**config.mk**
```make
export PLATFORM = asap7
export DESIGN_NAME = alu_issue_stage
export DESIGN_NICKNAME = d
export VERILOG_FILES = /design/src/rtl/alu_issue_stage.sv
export SDC_FILE = /design/constraint.sdc
export NUM_CORES = 1
export LEC_CHECK = 0
export BUFFER_PORTS_ARGS = -buffer_cell BUFx4_ASAP7_75t_R
export CORE_ASPECT_RATIO = 2
export CORE_MARGIN = 2
export CORE_UTILIZATION = 47
export CORNER = BC
export CTS_BUF_LIST = BUFx8_ASAP7_75t_R
export DETAILED_ROUTE_END_ITERATION = 10
export GPL_TIMING_DRIVEN = 0
export MAX_ROUTING_LAYER = M5
export PLACE_DENSITY = 0.81
export SETUP_SLACK_MARGIN = 15.0
export SYNTH_ARGS = -nofsm -noshare
export SYNTH_HDL_FRONTEND = slang
export SYNTH_SLANG_ARGS = --single-unit
```
**constraint.sdc**
```tcl
# times in ps, capacitances in fF
create_clock -name clk -period 209 [get_ports clk]
set_input_delay 41.8 -clock clk [delete_from_list [all_inputs] [get_ports clk]]
set_output_delay 41.8 -clock clk [all_outputs]
set_load 0.5 [all_outputs]
```
**src/rtl/alu_issue_stage.sv**
```systemverilog
// rtl/alu_issue_stage.sv - ID/EX issue stage: operand forwarding, load-use blocking, registered ALU inputs
module alu_issue_stage #(
    parameter int XLEN   = 32,
    parameter int REGW   = 5,
    parameter int STALLW = 16
) (
    input  logic              clk,
    input  logic              rst_n,
    input  logic              flush,
    input  logic              in_valid,
    output logic              in_ready,
    input  logic [REGW-1:0]   in_rs1,
    input  logic [REGW-1:0]   in_rs2,
    input  logic [XLEN-1:0]   in_rs1_data,
    input  logic [XLEN-1:0]   in_rs2_data,
    input  logic [XLEN-1:0]   in_imm,
    input  logic              in_use_imm,
    input  logic [3:0]        in_aluop,
    input  logic [REGW-1:0]   in_rd,
    input  logic              in_reg_write,
    input  logic              fwd1_valid,
    input  logic [REGW-1:0]   fwd1_rd,
    input  logic [XLEN-1:0]   fwd1_data,
    input  logic              fwd1_is_load,
    input  logic              fwd2_valid,
    input  logic [REGW-1:0]   fwd2_rd,
    input  logic [XLEN-1:0]   fwd2_data,
    output logic              out_valid,
    input  logic              out_ready,
    output logic [XLEN-1:0]   alu_a,
    output logic [XLEN-1:0]   alu_b,
    output logic [3:0]        alu_op,
    output logic [REGW-1:0]   out_rd,
    output logic              out_reg_write,
    output logic              out_illegal,
    output logic [STALLW-1:0] stall_cnt
);
    localparam logic [3:0] OP_AND = 4'b0000;
    localparam logic [3:0] OP_OR  = 4'b0001;
    localparam logic [3:0] OP_ADD = 4'b0010;
    localparam logic [3:0] OP_SUB = 4'b0110;

    logic              valid_q;
    logic [XLEN-1:0]   a_q, b_q;
    logic [3:0]        op_q;
    logic [REGW-1:0]   rd_q;
    logic              rw_q, ill_q;
    logic [STALLW-1:0] stall_q;

    logic            rs1_m1, rs1_m2, rs2_m1, rs2_m2;
    logic [XLEN-1:0] rs1_val, rs2_val, b_d;
    logic            legal, hazard, capture;

    // EX/MEM wins over MEM/WB because it holds the younger write; x0 never forwards
    assign rs1_m1  = fwd1_valid && (fwd1_rd == in_rs1) && (in_rs1 != '0);
    assign rs1_m2  = fwd2_valid && (fwd2_rd == in_rs1) && (in_rs1 != '0);
    assign rs2_m1  = fwd1_valid && (fwd1_rd == in_rs2) && (in_rs2 != '0);
    assign rs2_m2  = fwd2_valid && (fwd2_rd == in_rs2) && (in_rs2 != '0);
    assign rs1_val = rs1_m1 ? fwd1_data : rs1_m2 ? fwd2_data : in_rs1_data;
    assign rs2_val = rs2_m1 ? fwd1_data : rs2_m2 ? fwd2_data : in_rs2_data;
    assign b_d     = in_use_imm ? in_imm : rs2_val;

    assign legal = (in_aluop == OP_AND) || (in_aluop == OP_OR) ||
                   (in_aluop == OP_ADD) || (in_aluop == OP_SUB);

    // Load data is not available until MEM, so a dependent op must wait a cycle
    assign hazard = in_valid && fwd1_is_load && fwd1_valid && (fwd1_rd != '0) &&
                    ((fwd1_rd == in_rs1) || ((fwd1_rd == in_rs2) && !in_use_imm));

    assign in_ready = rst_n && !hazard && (!valid_q || out_ready);
    assign capture  = in_valid && in_ready && !flush;

    always_ff @(posedge clk or negedge rst_n) begin
        if (!rst_n) begin
            valid_q <= 1'b0;
            a_q     <= '0;
            b_q     <= '0;
            op_q    <= OP_ADD;
            rd_q    <= '0;
            rw_q    <= 1'b0;
            ill_q   <= 1'b0;
            stall_q <= '0;
        end else begin
            if (flush) begin
                valid_q <= 1'b0;
            end else if (capture) begin
                valid_q <= 1'b1;
                a_q     <= rs1_val;
                b_q     <= b_d;
                op_q    <= legal ? in_aluop : OP_ADD;
                rd_q    <= in_rd;
                rw_q    <= in_reg_write && legal;
                ill_q   <= !legal;
            end else if (out_ready) begin
                valid_q <= 1'b0;
            end
            if (in_valid && !in_ready && (stall_q != '1))
                stall_q <= stall_q + STALLW'(1);
        end
    end

    assign out_valid     = valid_q;
    assign alu_a         = a_q;
    assign alu_b         = b_q;
    assign alu_op        = op_q;
    assign out_rd        = rd_q;
    assign out_reg_write = rw_q;
    assign out_illegal   = ill_q;
    assign stall_cnt     = stall_q;
endmodule

```
==> results of run 1 <==
==> per-layer routing <==
layer / global-route usage (%) / up-vias
M5: 7.01 / 0
M6: - / 0
M4: 6.39 / 186
M1: - / 3158
M2: 20.8 / 4658
M3: 25.9 / 739
M7: - / -
==> timing repair <==
| item | 4_1_cts | 5_1_grt |
|---|---|---|
| gates resized for setup | 57 | 34 |
| pin swaps | 26 | 40 |
| setup endpoints to repair | 92 | 90 |
| setup buffers | 20 | 11 |
| endpoints found under the hold margin | 1 | 0 |
| gates cloned | 8 | 6 |
==> sequential cells by signal (all words and copies together) (netlist names) <==
signal	cells
out_valid	1
alu_a	32
out_rd	5
alu_op	3
alu_b	32
out_reg_write	1
out_illegal	1
stall_cnt	16
==> path summary, 6_finish.rpt <==
kind	startpoint	end	slack, ps
setup / recovery	stall_cnt[10]	stall_cnt[12]	-8
hold / removal	rst_n	out_valid	3
setup reg to reg	stall_cnt[10]	stall_cnt[12]	-8
hold reg to reg	alu_b[2]	alu_b[2]	38
max in group asynchronous	rst_n	alu_op[1]	152
min in group clk	in_imm[22]	alu_b[22]	17
==> power breakdown <==
group          internal, mW  leakage [nW]  switching (mW)
clock network         0.228          1.77           0.247
registers             0.756          10.8           0.109
logic                 0.622          76.1           0.370
==> kinds of logic (layout without fill, tap and decap cells) <==
kind of cell | count (synthesis) | in the layout | share of synthesized area, %
AOI/OAI and AO/OA | 250 | 250 | 33.1
other | 2 | 92 | 0.0945
DFF | 91 | 91 | 37.3
buffers and inverters | 217 | 567 | 12.0
xor gates and xnor gates | 31 | 31 | 5.46
and+or+nand+nor | 118 | 118 | 12.1
==> metrics by stage <==
stage | hold slack (ps) | area, um2 | instances | total power [mW] | utilization, %
after floorplan | 16.0 | 99.8 | 799 | 1.29 | -
after CTS | -0.0848 | 140 | 1277 | 2.30 | 73.5
after global routing | 0.599 | 143 | 1293 | 2.40 | 75.0
final | 3.28 | 143 | 1293 | 2.33 | 75.0
after detailed placement | 38.5 | 134 | 1233 | 1.78 | 69.9
after global placement | 38.0 | 134 | 1233 | 1.77 | 69.9
==> area by class of cell <==
cell class | count | area [um2]
Buffer | 51 | 7.36
Timing Repair Buffer | 334 | 36.3
Inverter | 166 | 7.28
Tie cell | 92 | 4.02
Clock inverter | 6 | 0.394
Tap cell | 144 | 4.20
Multi-Input combinational cell | 399 | 47.6
Fill cell | 1043 | 47.7
Sequential cell | 91 | 34.5
Clock buffer | 10 | 1.75
==> cell usage in the layout (no fill, tap or decap), types with 7 or more instances in the layout <==
cell / count
BUFx4f: 10
BUFx8: 11
OA211x2: 34
OR4x1: 9
AOI21x1: 65
TIEHIx1: 91
BUFx12f: 23
OR5x1: 9
XOR2x2: 14
INVx1: 167
BUFx4: 273
AO21x1: 41
OAI22x1: 32
BUFx3: 38
DFFASRHQNx1: 91
OAI21x1: 8
AO221x1: 28
BUFx6f: 26
BUFx2: 13
AOI22x1: 33
OA21x2: 7
XNOR2x2: 11
NAND2x1: 63
==> flow_summary.json, run 1 <==
{
  "status": "finished, violations left",
  "violations": "setup timing",
  "vdd_drop_max_mv": 7.07,
  "synth.avg_cell_area_um2": 0.131,
  "critical_path_depth": 7,
  "tightest_slew_ps": 115,
  "die_area_um2": 332,
  "critPathMaxFanout": 7,
  "wl_per_cell_um": 2.72,
  "vias": 8741,
  "start_util_pct": 48.5,
  "numClockSinks": 91,
  "wl_m3_um": 1740,
  "relSlewSlack_pct": 64.1,
  "n_antenna_cell": 0,
  "firstDrtPassIters": 4,
  "drc": 0,
  "die-width_um": 13.9,
  "fin_crit_sh_pct": 104,
  "vias_per_cell": 6.76,
  "fp-row-count": 72,
  "ys_seq_elements": 91,
  "ioPinCount": 292,
  "clockRootBuffer": "BUFx8",
  "clockBufferDepth": 2,
  "top_layer_used": "M5",
  "path_delay_family": "simple AND/OR/NAND/NOR gates",
  "syn-instance-count": 709,
  "ys.flop_type": "DFFASRHQNx1",
  "wl_m4_um": 472,
  "grt_overflow_total": 0,
  "gp_congestion": 0.669,
  "leakage_nw": 88.6,
  "post-route-min-period_ps": 217,
  "slowest_stage": "DFFASRHQNx1",
  "finalSetupTns_ps": -44.6,
  "yosysTopAreaCell": "DFFASRHQNx1",
  "design.core.area_um2": 191,
  "rsz0062_at_grt": "true",
  "setup_viol": 10,
  "crit_chain": "OR4x2, OR4x1, NOR3x1, OR3x2, BUFx6f, OR4x1, XNOR2x1",
  "cts_buffers": 9,
  "max_cap_violations": 0,
  "syn_area_um2": 92.6,
  "first_iter_violations": 148,
  "ys_types": 35,
  "yosysSeqAreaShare_pct": 37.3,
  "hold_path.class": "primary input to async pin",
  "crit_required_ps": 239,
  "clk_pin_slew_worst_paths_ps": 14,
  "io_buffers": 290,
  "track_usage_pct": 16.0,
  "cp_common_cell": "OR4x1",
  "timing.final.ws_setup_ps": -7.91,
  "layout-drive-gt1-share_pct": 43.1,
  "syn_to_final_growth_pct": 54.8,
  "max_clock_freq_mhz": 4610,
  "cts_tree": "built",
  "nets": 1343,
  "async_reset_ff_share_pct": 100,
  "yosysTopAreaCellShare_pct": 37.3,
  "grt_max_degree": 47,
  "finClkSkew_ps": 3.45,
  "clk_latency_ps": 45,
  "synth.most_common_cell": "INVx1",
  "grt_pass1_wl_um": 4930,
  "synthTopCellsByArea": "DFFASRHQNx1 (37%), AOI21x1 (8.2%), INVx1 (7.8%)",
  "cp_data_arrival_time_ps": 246,
  "dp_hpwl_um": 2780,
  "hold_violations": 0,
  "die-height_um": 23.9,
  "power_density_nw_per_um2": 16300,
  "ant_nets": 0,
  "max_stage_delay_ps": 44,
  "path_buf_inv": 1,
  "routedLengthm2_um": 982,
  "drv_slew": 0,
  "start_kind": "register",
  "htreeDepth": 3,
  "drt-total-wl_um": 3510,
  "post-place-ws_ps": -93.0,
  "grt_pass1_vias": 8317,
  "cp-end-kind": "register",
  "r2r_cells": 7,
  "criticalPathCategory": "register to register",
  "ys_warn_count": 1,
  "synth_common_cells": "INVx1 (166), DFFASRHQNx1 (91), AOI21x1 (65), NAND2x1 (65), BUFx2 (46)"
}
(Power assumes the default switching activity.)
==> run 2, diff against run 1 <==
==> constraint.sdc (replaced) <==
# times in ps, capacitances in fF
create_clock -name clk -period 209 [get_ports clk]
set_input_delay 62.7 -clock clk [delete_from_list [all_inputs] [get_ports clk]]
set_output_delay 62.7 -clock clk [all_outputs]
set_load 0.5 [all_outputs]
==> run 2 against run 1 <==
Compared with the run above: the flow still finishes with violations (setup timing); power grew 4.2%; sequential power is essentially flat; flip-flop and latch count is the same; die area is the same; largest power group unchanged; clock skew shrank 0.51 ps; utilization grew 0.72 points.
==> flow_summary.json, run 2 (synthesis gave the netlist of run 1 again) <==
{
  "status": "finished, violations left",
  "violations": "setup timing",
  "vias_per_cell": 6.73,
  "syn_to_final_growth_pct": 56.3,
  "leakage_nw": 89.9,
  "dp_hpwl_um": 2770,
  "power.total_mw": 2.43,
  "grt_pass1_wl_um": 4990,
  "timing.final.ws_setup_ps": -35.4,
  "fin_crit_sh_pct": 117,
  "crit_required_ps": 146,
  "numClockSinks": 91,
  "clk_pin_slew_worst_paths_ps": 14,
  "start_util_pct": 48.5,
  "power_density_nw_per_um2": 16800,
  "grt_pass1_vias": 8293,
  "dp.cells": 1233,
  "clk_latency_ps": 44,
  "start_kind": "primary input",
  "grt_max_degree": 47,
  "hold_violations": 0,
  "htreeDepth": 3,
  "drc": 0,
  "first_iter_violations": 161,
  "finClkSkew_ps": 2.94,
  "stdcell_area_um2": 145,
  "cts_tree": "built",
  "vias": 8757,
  "drt-total-wl_um": 3550,
  "post-route-min-period_ps": 244,
  "die-height_um": 23.9,
  "hold_buffers": 0,
  "firstDrtPassIters": 4,
  "cts_buffers": 9,
  "layout_commonest_cell": "BUFx4",
  "placed_area_um2": 134,
  "clockRootBuffer": "BUFx8",
  "cp_data_arrival_time_ps": 182,
  "setup_viol": 91,
  "die-width_um": 13.9,
  "track_usage_pct": 16.3,
  "wl_per_cell_um": 2.73,
  "die_area_um2": 332,
  "max_cap_violations": 0,
  "relSlewSlack_pct": 66.1,
  "n_antenna_cell": 0,
  "layout-drive-gt1-share_pct": 44.5,
  "drv_slew": 0,
  "post-place-ws_ps": -117,
  "finalSetupTns_ps": -2128,
  "tightest_slew_ps": 109,
  "grt_overflow_total": 0,
  "hold_slack_ps": 22.7,
  "final_core_util_pct": 75.7,
  "critPathMaxFanout": 3,
  "hold_path.class": "primary input to async pin",
  "design.core.area_um2": 191,
  "fp-row-count": 72,
  "criticalPathCategory": "primary input to primary output",
  "rsz0062_at_grt": "true",
  "max_clock_freq_mhz": 4090,
  "nets": 1352,
  "vdd_drop_max_mv": 8.20,
  "final_cells": 1302,
  "cp-end-kind": "primary output",
  "fillers": 1020,
  "layout_common_cells": "BUFx4 (263), INVx1 (155), DFFASRHQNx1 (91), TIEHIx1 (91), AOI21x1 (65)",
  "clockBufferDepth": 2,
  "io_buffers": 290,
  "ioPinCount": 292,
  "ant_nets": 0,
  "gp_congestion": 0.653
}
## run 2: per-layer routing
layer | global-route usage [%] | wire length, um | up-vias
M7 | - | 0 | -
M4 | 7.11 | 470 | 181
M3 | 26.0 | 1750 | 703
M1 | - | - | 3176
M6 | - | 0 | 0
M2 | 21.4 | 1010 | 4697
M5 | 6.72 | 326 | 0
## run 2: worst paths after layout
path,startpoint,end,slack [ps],cells past startpoint
worst max-delay path,fwd1_rd[1],in_ready,-35,7
worst min-delay path,rst_n,stall_cnt[13],23,1
worst max register to register,stall_cnt[8],stall_cnt[0],-19,7
worst min register to register,alu_b[25],alu_b[25],38,1
max in group asynchronous,rst_n,alu_op[1],133,1
min in group clk,in_imm[21],alu_b[21],38,3
## run 2: repair_timing
item / CTS / global route
gates resized for setup: 87 / 35
pin swaps: 33 / 23
gates cloned: 13 / 0
endpoints found under the hold margin: 0 / 0
setup buffers: 26 / 14
endpoints found under the setup margin: 98 / 104
## run 2: worst max-delay path, stage by stage
cell,delay (ps)
BUFx12f,10
XOR2x2,18
OR5x1,40
OAI21x1,13
AO21x2,19
INVx2,6
BUFx6f,11
## run 2: layout make-up
class	count	area, um2	share of cell area, %
Timing Repair Buffer	343	37.7	26.1
Sequential cell	91	34.5	23.8
Clock inverter	4	0.292	0.202
Tie cell	92	4.02	2.78
Tap cell	144	4.20	2.90
Multi-Input combinational cell	399	47.4	32.8
Clock buffer	12	2.10	1.45
Buffer	51	7.00	4.84
Inverter	166	7.48	5.17
## run 2: where the power goes
group          internal, mW  switching [mW]  total, mW
Combinational         0.656           0.396       1.05
Sequential            0.756           0.106      0.862
Clock                 0.269           0.249      0.518
==> run 3, diff against run 2 <==
--- a/config.mk
+++ b/config.mk
@@ -7,7 +7,6 @@
 export LEC_CHECK = 0
 export BUFFER_PORTS_ARGS = -buffer_cell BUFx4_ASAP7_75t_R
 export CORE_ASPECT_RATIO = 2
-export CORE_MARGIN = 2
 export CORE_UTILIZATION = 47
 export CORNER = BC
 export CTS_BUF_LIST = BUFx8_ASAP7_75t_R
==> run 3 against run 2 <==
Compared with the run above: the run still ends with setup timing unresolved; register-to-register slack about the same; wire length down 8.3%; combinational power is 5% lower; utilization decreased by 1.5 points; clock skew is 0.65 ps lower; design area down 0.10%; non-clock buffer count fell by 2; count of clock-buffer cells in the layout shrank 2; sequential power hardly changed; die area decreased by 22%; critical endpoint unchanged; largest cell class unchanged; largest power group unchanged.
==> flow_summary.json, run 3 (synthesis gave the netlist of run 1 again) <==
{
  "clk_latency_ps": 42,
  "hold_buffers": 0,
  "vdd_drop_max_mv": 7.29,
  "cts_tree": "built",
  "swShare_pct": 31.4,
  "power_density_nw_per_um2": 16200,
  "crit_start": "fwd1_rd[1]",
  "grt_overflow_total": 0,
  "die-height_um": 21.9,
  "rsz0062_at_grt": "true",
  "power.switching_mw": 0.738,
  "vias_per_cell": 6.62,
  "fin_crit_sh_pct": 117,
  "path_buf_inv": 3,
  "seqCellArea_um2": 34.5,
  "r2r-start": "stall_cnt[8]",
  "layout_common_cells": "BUFx4 (268), INVx1 (158), DFFASRHQNx1 (91), TIEHIx1 (91), AOI21x1 (65)",
  "firstDrtPassIters": 4,
  "slowest_stage": "OR5x1",
  "cp_data_arrival_time_ps": 181,
  "tightest_slew_ps": 57.8,
  "die-width_um": 11.9,
  "routedLengthm2_um": 853,
  "cp-end-kind": "primary output",
  "hold_slack_ps": 11.6,
  "track_usage_pct": 19.5,
  "crit_required_ps": 146,
  "wl_per_cell_um": 2.50,
  "start_kind": "primary input",
  "ioPinCount": 292,
  "setup_viol": 91,
  "syn_to_final_growth_pct": 56.1,
  "relSlewSlack_pct": 82.0,
  "clockRootBuffer": "BUFx8",
  "leakage_nw": 90.5,
  "grt_pass1_vias": 8461,
  "dp_hpwl_um": 2460,
  "final_cells": 1302,
  "max_stage_delay_ps": 39,
  "pwr-share-seq_pct": 36.8,
  "drt-total-wl_um": 3260,
  "wl_m4_um": 361,
  "grt_max_degree": 47,
  "fillers": 1003,
  "critPathMaxFanout": 3,
  "p_int_mw": 1.61,
  "timing.final.ws_setup_ps": -34.7,
  "clk_pin_slew_worst_paths_ps": 15,
  "clockBufferDepth": 2,
  "multiInputGateArea_um2": 47.5,
  "post-route-min-period_ps": 244,
  "layout_commonest_cell": "BUFx4",
  "fp-row-count": 73,
  "vias": 8614,
  "die_area_um2": 261,
  "wl_m3_um": 1730,
  "htreeDepth": 3,
  "dp.cells": 1235,
  "power.total_mw": 2.35,
  "criticalPathCategory": "primary input to primary output",
  "gp_congestion": 0.627,
  "hold_path.class": "primary input to async pin",
  "design.core.area_um2": 195,
  "violations": "setup timing",
  "cts_buffers": 9,
  "n_antenna_cell": 0,
  "ant_nets": 0,
  "numClockSinks": 91,
  "drv_slew": 0,
  "drc": 0,
  "status": "finished, violations left",
  "nets": 1350,
  "grt_pass1_wl_um": 4660,
  "path_delay_family": "simple AND/OR/NAND/NOR gates",
  "layout-drive-gt1-share_pct": 44.2,
  "hold_violations": 0,
  "io_buffers": 290,
  "start_util_pct": 47.5,
  "first_iter_violations": 189,
  "post-place-ws_ps": -107,
  "combPwrFrac_pct": 42.4,
  "p_clk_share_pct": 20.8,
  "max_cap_violations": 0,
  "crit_chain": "BUFx12f, XOR2x2, OR5x1, OAI21x1, AO21x2, INVx2, BUFx6f",
  "finClkSkew_ps": 2.29,
  "max_clock_freq_mhz": 4100
}
[run 3: worst register-to-register path, stage delays in order, from the launching register on]
cell         delay [ps]
DFFASRHQNx1          51
OR4x2                39
OR4x1                38
NOR3x1               13
OR3x2                22
BUFx6f               19
OR4x1                16
XNOR2x1              16
[run 3: power by group through the flow]
stage	combinational (mW)	clock [mW]	sequential [mW]
floorplan	0.420	0	0.872
global placement	0.877	0	0.886
detailed placement	0.884	0	0.890
CTS	0.967	0.489	0.861
global route	1.03	0.511	0.872
finish	0.996	0.490	0.864
[run 3: final cells by class]
cell class,instances,area share (%)
timing repair buffer,341,26.0
buffer,51,4.95
inverter,166,5.11
clock inverter,6,0.333
clock buffer,10,1.21
tie,92,2.78
sequential,91,23.9
multi-input combinational,399,32.8
tap,146,2.95
[run 3: path summary, 6_finish.rpt]
| check | to | slack (ps) | cells past startpoint |
|---|---|---|---|
| setup / recovery | in_ready | -35 | 7 |
| hold / removal | alu_op[1] | 12 | 1 |
| setup reg to reg | stall_cnt[6] | -19 | 7 |
| hold reg to reg | alu_a[3] | 39 | 1 |
| max in group asynchronous | alu_a[18] | 167 | 1 |
| min in group clk | alu_a[3] | 39 | 1 |
[run 3: timing repair]
action | in CTS | in global routing
pin swaps | 30 | 32
gates resized for setup | 86 | 29
setup endpoints to repair | 97 | 102
setup buffers | 20 | 16
gates cloned | 13 | 2
[run 3: stage by stage]
stage               cell area (um2)  TNS [ps]  utilization (%)
floorplan                      99.8     -2022                -
global placement                134     -7544             68.6
detailed placement              134     -7925             68.6
CTS                             142     -1145             72.8
global route                    145     -2337             74.2
finish                          145     -2189             74.2
[run 3: metal layers]
layer  vias up  share of wire, %  track usage, %
M1        3175                 -               -
M2        4553                26            24.8
M3         663                53            33.2
M4         223                11            5.44
M5           0               9.5            8.99
M6           0                 0               -
M7           -                 0               -
